## config.mk

```make
export PLATFORM = ihp-sg13g2
export DESIGN_NAME = l2_memory_responder
export DESIGN_NICKNAME = d
export VERILOG_FILES = /design/src/rtl/l2_memory_responder.sv
export SDC_FILE = /design/constraint.sdc
export NUM_CORES = 2
export LEC_CHECK = 0
export ABC_AREA = 0
export BUFFER_PORTS_ARGS = -buffer_cell sg13g2_buf_2
export CELL_PAD_IN_SITES_DETAIL_PLACEMENT = 2
export CELL_PAD_IN_SITES_GLOBAL_PLACEMENT = 2
export CORE_UTILIZATION = 25
export DETAILED_ROUTE_END_ITERATION = 10
export GPL_ROUTABILITY_DRIVEN = 0
export PLACE_DENSITY_LB_ADDON = 0.1
export SLEW_MARGIN = 20
export SYNTH_ARGS = -nofsm -noshare
export SYNTH_HDL_FRONTEND = slang
export SYNTH_SLANG_ARGS = --single-unit
```

## constraint.sdc

```tcl
create_clock -name CLK -period 1.25 [get_ports CLK]
set_input_delay 0.3125 -clock CLK [delete_from_list [all_inputs] [get_ports CLK]]
set_output_delay 0.3125 -clock CLK [all_outputs]
set_load 0.005 [all_outputs]
```

## src/rtl/l2_memory_responder.sv

```systemverilog
// Single-outstanding L2 block responder: round-robin request arbitration, fixed-latency read, preload port.
// Optional macro L2_RESPONDER_REQUEST_COUNT_EN enables the completed-response counter on REQUEST_COUNT.
module l2_memory_responder #(
  parameter int NUM_PORTS           = 2,
  parameter int BLOCK_ADDRESS_WIDTH = 26,
  parameter int BLOCK_WIDTH         = 512,
  parameter int DEPTH_BLOCKS        = 4,
  parameter int LATENCY             = 2
) (
  input  logic                                     CLK,
  input  logic                                     RST,
  input  logic [NUM_PORTS-1:0]                     ADDRESS_VALID,
  output logic [NUM_PORTS-1:0]                     ADDRESS_READY,
  input  logic [NUM_PORTS*BLOCK_ADDRESS_WIDTH-1:0] ADDRESS,
  output logic [NUM_PORTS-1:0]                     DATA_VALID,
  input  logic [NUM_PORTS-1:0]                     DATA_READY,
  output logic [BLOCK_WIDTH-1:0]                   DATA,
  input  logic                                     LOAD_VALID,
  input  logic [BLOCK_ADDRESS_WIDTH-1:0]           LOAD_ADDRESS,
  input  logic [BLOCK_WIDTH-1:0]                   LOAD_DATA,
  output logic [31:0]                              REQUEST_COUNT
);

  localparam int IDX_W  = $clog2(DEPTH_BLOCKS);
  localparam int PORT_W = (NUM_PORTS > 1) ? $clog2(NUM_PORTS) : 1;
  localparam int CNT_W  = $clog2(LATENCY + 1);

  typedef enum logic [1:0] {IDLE, WAIT, RESPOND} state_e;

  state_e                 state_q;
  logic [PORT_W-1:0]      last_q;
  logic [PORT_W-1:0]      port_q;
  logic [IDX_W-1:0]       index_q;
  logic [CNT_W-1:0]       wait_q;
  logic [BLOCK_WIDTH-1:0] data_q;
  logic [NUM_PORTS-1:0]   valid_q;
  logic [BLOCK_WIDTH-1:0] mem_q [DEPTH_BLOCKS];

  logic [NUM_PORTS-1:0]   grant;
  logic [PORT_W-1:0]      win_port;
  logic [PORT_W-1:0]      cand_p;
  logic [IDX_W-1:0]       win_index;
  logic                   found;
  logic                   accept;
  logic                   unused_bits;
  int                     cand;

  // Round-robin search begins one past the most recently granted port.
  always_comb begin
    // NOTE: every combinational output gets a default first so no path can infer a latch.
    grant    = '0;
    win_port = last_q;
    cand_p   = '0;
    found    = 1'b0;
    cand     = 0;
    for (int k = 1; k <= NUM_PORTS; k++) begin
      cand = int'(last_q) + k;
      if (cand >= NUM_PORTS) cand = cand - NUM_PORTS;
      cand_p = PORT_W'(cand);
      if (!found && ADDRESS_VALID[cand_p]) begin
        found         = 1'b1;
        win_port      = cand_p;
        grant[cand_p] = 1'b1;
      end
    end
  end

  assign win_index     = ADDRESS[win_port*BLOCK_ADDRESS_WIDTH +: IDX_W];
  assign ADDRESS_READY = (state_q == IDLE && !RST) ? grant : '0;
  assign accept        = |ADDRESS_READY;

  always_ff @(posedge CLK) begin
    // NOTE: state registers use non-blocking assignments so every flop samples pre-edge values.
    if (RST) begin
      state_q <= IDLE;
      last_q  <= PORT_W'(NUM_PORTS - 1);
      port_q  <= '0;
      index_q <= '0;
      wait_q  <= '0;
      data_q  <= '0;
      valid_q <= '0;
    end else begin
      case (state_q)
        IDLE: begin
          if (accept) begin
            port_q  <= win_port;
            index_q <= win_index;
            last_q  <= win_port;
            wait_q  <= CNT_W'(LATENCY);
            state_q <= WAIT;
          end
        end
        WAIT: begin
          wait_q <= wait_q - CNT_W'(1);
          if (wait_q == CNT_W'(1)) begin
            data_q  <= mem_q[index_q];
            valid_q <= NUM_PORTS'(1) << port_q;
            state_q <= RESPOND;
          end
        end
        RESPOND: begin
          if (DATA_READY[port_q]) begin
            valid_q <= '0;
            state_q <= IDLE;
          end
        end
        default: state_q <= IDLE;
      endcase
    end
  end

  // A same-edge load lands after the response read above, so the old block is returned.
  always_ff @(posedge CLK) begin
    // NOTE: storage is deliberately not reset; preloaded contents survive RST.
    if (LOAD_VALID) mem_q[LOAD_ADDRESS[IDX_W-1:0]] <= LOAD_DATA;
  end

  assign DATA       = data_q;
  assign DATA_VALID = valid_q;

`ifdef L2_RESPONDER_REQUEST_COUNT_EN
  logic [31:0] req_count_q;

  always_ff @(posedge CLK) begin
    if (RST) req_count_q <= '0;
    else if (state_q == RESPOND && DATA_READY[port_q]) req_count_q <= req_count_q + 32'd1;
  end

  assign REQUEST_COUNT = req_count_q;
`else
  assign REQUEST_COUNT = '0;
`endif

  // Upper address bits alias onto the low index and are intentionally ignored.
  assign unused_bits = ^{ADDRESS, LOAD_ADDRESS};

endmodule

```

==> results.toml <==
[floorplanning]
ios = 1145
taps = 0
fp.dieArea_sq_um = 890700
coreArea_sq_um = 823900
die_h_um = 943.8
initial_core_util = 0.2506
rows = 240
die_w_um = 943.8

[global_route]
antenna_found_initial = 110
overflow = 0
grt_first_pass_wirelength_um = 741200
grt_start_max_net_pins = 17
grt_pass1_vias = 78970
grt_use_total = 0.07416

[worst_hold_path]
worstHoldEndpoint = "port_q"
whs_path_depth = 6
min_path_type = "input port to register"
worstHoldStart = "ADDRESS_VALID[0]"

[place]
hpwlAfterDp_um = 416300
port_buffers = 1040
dp.cells = 10830
placed_area_sq_um = 239700

[detailed_routing]
vias = 66880
post_drt_wl_per_cell_um = 43.94
drtPass1Iterations = 4
wirelength_um = 531900
avgViaCountPerCell = 5.525
drt.antenna.violating_nets = 0
drt_iter0_drc = 1872
drcViolationCount = 0

[sta]
period_share = 1.295
final_max_slew_viol_count = 0
setup_viol = 495
finalHoldViolations = 0
finalWorstSetupSlack_ns = -0.3691
period_minus_slack_ns = 1.619
slew_headroom = 0.8841
fmax_ghz = 0.6176
whs_ns = 0.2339
rsz0062_at_grt = "true"
fin_worst_skew_ns = 0.02256
drv_fanout = 4
tightest_slew_ns = 0.2905

[clock_network]
path_clk_slew_ns = 0.03
clk_path_buf_depth = 4
cts_tree = "done"
cts.sink_count = 2570
clock_latency_ns = 0.52
cts_htree_levels = 6
tritoncts.num_buffers = 391
clockRootBuffer = "buf_16"

[finish]
final_cell_mix = "tiehi, dfrbpq_1, mux2_1, buf_2, buf_16"
fin_util = 0.3381
drive_gt1_frac = 0.2255
fin_nets = 12660
n_fill_cell = 52070
area_delta_synth_final_pct = 34.94
final_cells = 12110
mostFrequentLayoutCell = "tiehi"
design_area_sq_um = 278600

[critical_path]
reg2reg_depth = 13
rr_startpoint = "state_q[0]"
crit_path_end_kind = "output pin"
crit_arrival_ns = 1.31
ff2ff_setup_slack_ns = -0.13
startpoint_type = "register"
worstPathRequired_ns = 0.94
cp_max_fo = 3
timing.rr.end = "DATA[502]"
worstSetupPathType = "register to output pin"

[pwr]
power_density_nw_per_um2 = 827.1
ir_worst_vdd_mv = 14.78
p_leak_uw = 36.40

[yosys]
ys_seq_elements = 2570
syn_area_per_cell_sq_um = 28.48
synth_ff_type = "dfrbpq_1"
netlist_instances = 7250
ys.warnings.count = 1
synthDistinctLibCells = 27
ys_seq_area_frac = 0.6098
syn_area_sq_um = 206500

[run_status]
violations = "fanout limit, setup timing"
run_status = "finished, violations left"

[flow_run]
max-cap-violations = 0
-- where the power goes --
| group | switching [uW] | internal, uW |
|---|---|---|
| sequential | 4410 | 126000 |
| combinational | 8800 | 15000 |
| clock | 26900 | 48900 |
-- registers in the layout, summed over array words and instances, names as in the netlist --
register	cells
port_q	1
DATA_VALID	2
mem_q	2048
last_q	1
wait_q	2
state_q	2
DATA	512
index_q	2
-- kinds of logic (layout without fill, tap and decap cells) --
| group | after synthesis | in the layout | synth area share |
|---|---|---|---|
| buf+inv | 1042 | 3283 | 0.05914 |
| flops | 2570 | 2570 | 0.6098 |
| mux | 2561 | 2561 | 0.2746 |
| other cells | 2 | 2616 | 0.00007031 |
| simple gates | 547 | 547 | 0.02412 |
| compound gates | 528 | 528 | 0.03229 |
-- cell usage after synthesis, drive strengths merged (4+ instances only) --
cell / number / area (sq um)
dfrbpq: 2570 / 125900
mux2: 2049 / 37180
buf: 1039 / 12190
a21o: 517 / 6566
and2: 512 / 4645
mux4: 512 / 19510
a21oi: 10 / 90.72
nand2b: 6 / 54.43
nand3: 6 / 54.43
nor2b: 6 / 58.06
nand2: 5 / 39.92
nand3b: 4 / 50.80
nor3: 4 / 43.55
-- through the flow --
stage / setup slack, ns / setup TNS, ns / total power, uW
2_1_floorplan: 0.07664 / 0 / 145000
6_report: -0.3691 / -31.95 / 230400
3_3_place_gp: -0.6454 / -802.72 / 152900
4_1_cts: -0.6516 / -139.45 / 232000
5_1_grt: -0.7170 / -190.31 / 238300
3_5_place_dp: -0.6176 / -757.90 / 153500
-- worst max-delay path by stage --
stage | start | end | slack (ns) | cells after the start
4_1_cts | state_q[0] | ADDRESS_READY[1] | -0.65 | 7
3_3_place_gp | LOAD_VALID | mem_q[0][310] | -0.65 | 8
2_1_floorplan | LOAD_VALID | mem_q[0][171] | 0.08 | 8
3_5_place_dp | RST | DATA[342] | -0.62 | 9
5_1_grt | state_q[1] | ADDRESS_READY[1] | -0.72 | 7
6_report | state_q[1] | ADDRESS_READY[1] | -0.37 | 7
-- cell type report --
class                   count  area, sq um  share of cell area
flip-flops and latches   2570       126600              0.4545
multi-input cells        3636        68350              0.2454
repair buffers           2856        45520              0.1634
clock buffers             421        19100             0.06855
tie cells                2602        18880             0.06779
diodes                     14        76.20           0.0002735
clock inverters             3        21.77          0.00007815
inverters                   3        18.14          0.00006513
-- repair_timing --
item                                   4_1_cts  5_1_grt
endpoints found under the hold margin     2054        0
resized for setup                          551      546
setup endpoints to repair                 1026     1028
hold buffers                               520        0
pin swaps                                    5       49
setup buffers                              153      185
-- layer usage --
layer,GRT usage,wire (um)
Metal5,0,816
Metal4,0.00006778,2849
Metal2,0.1766,287900
Metal3,0.1239,240400
-- critical path, cell delays in order, from the launching register on --
cell      delay, ns
dfrbpq_2       0.19
buf_8          0.08
nor3_2         0.12
buf_8          0.11
nand2_2        0.05
a21o_1         0.13
inv_2          0.04
buf_8          0.08
Power figures use the tool's default switching activity.
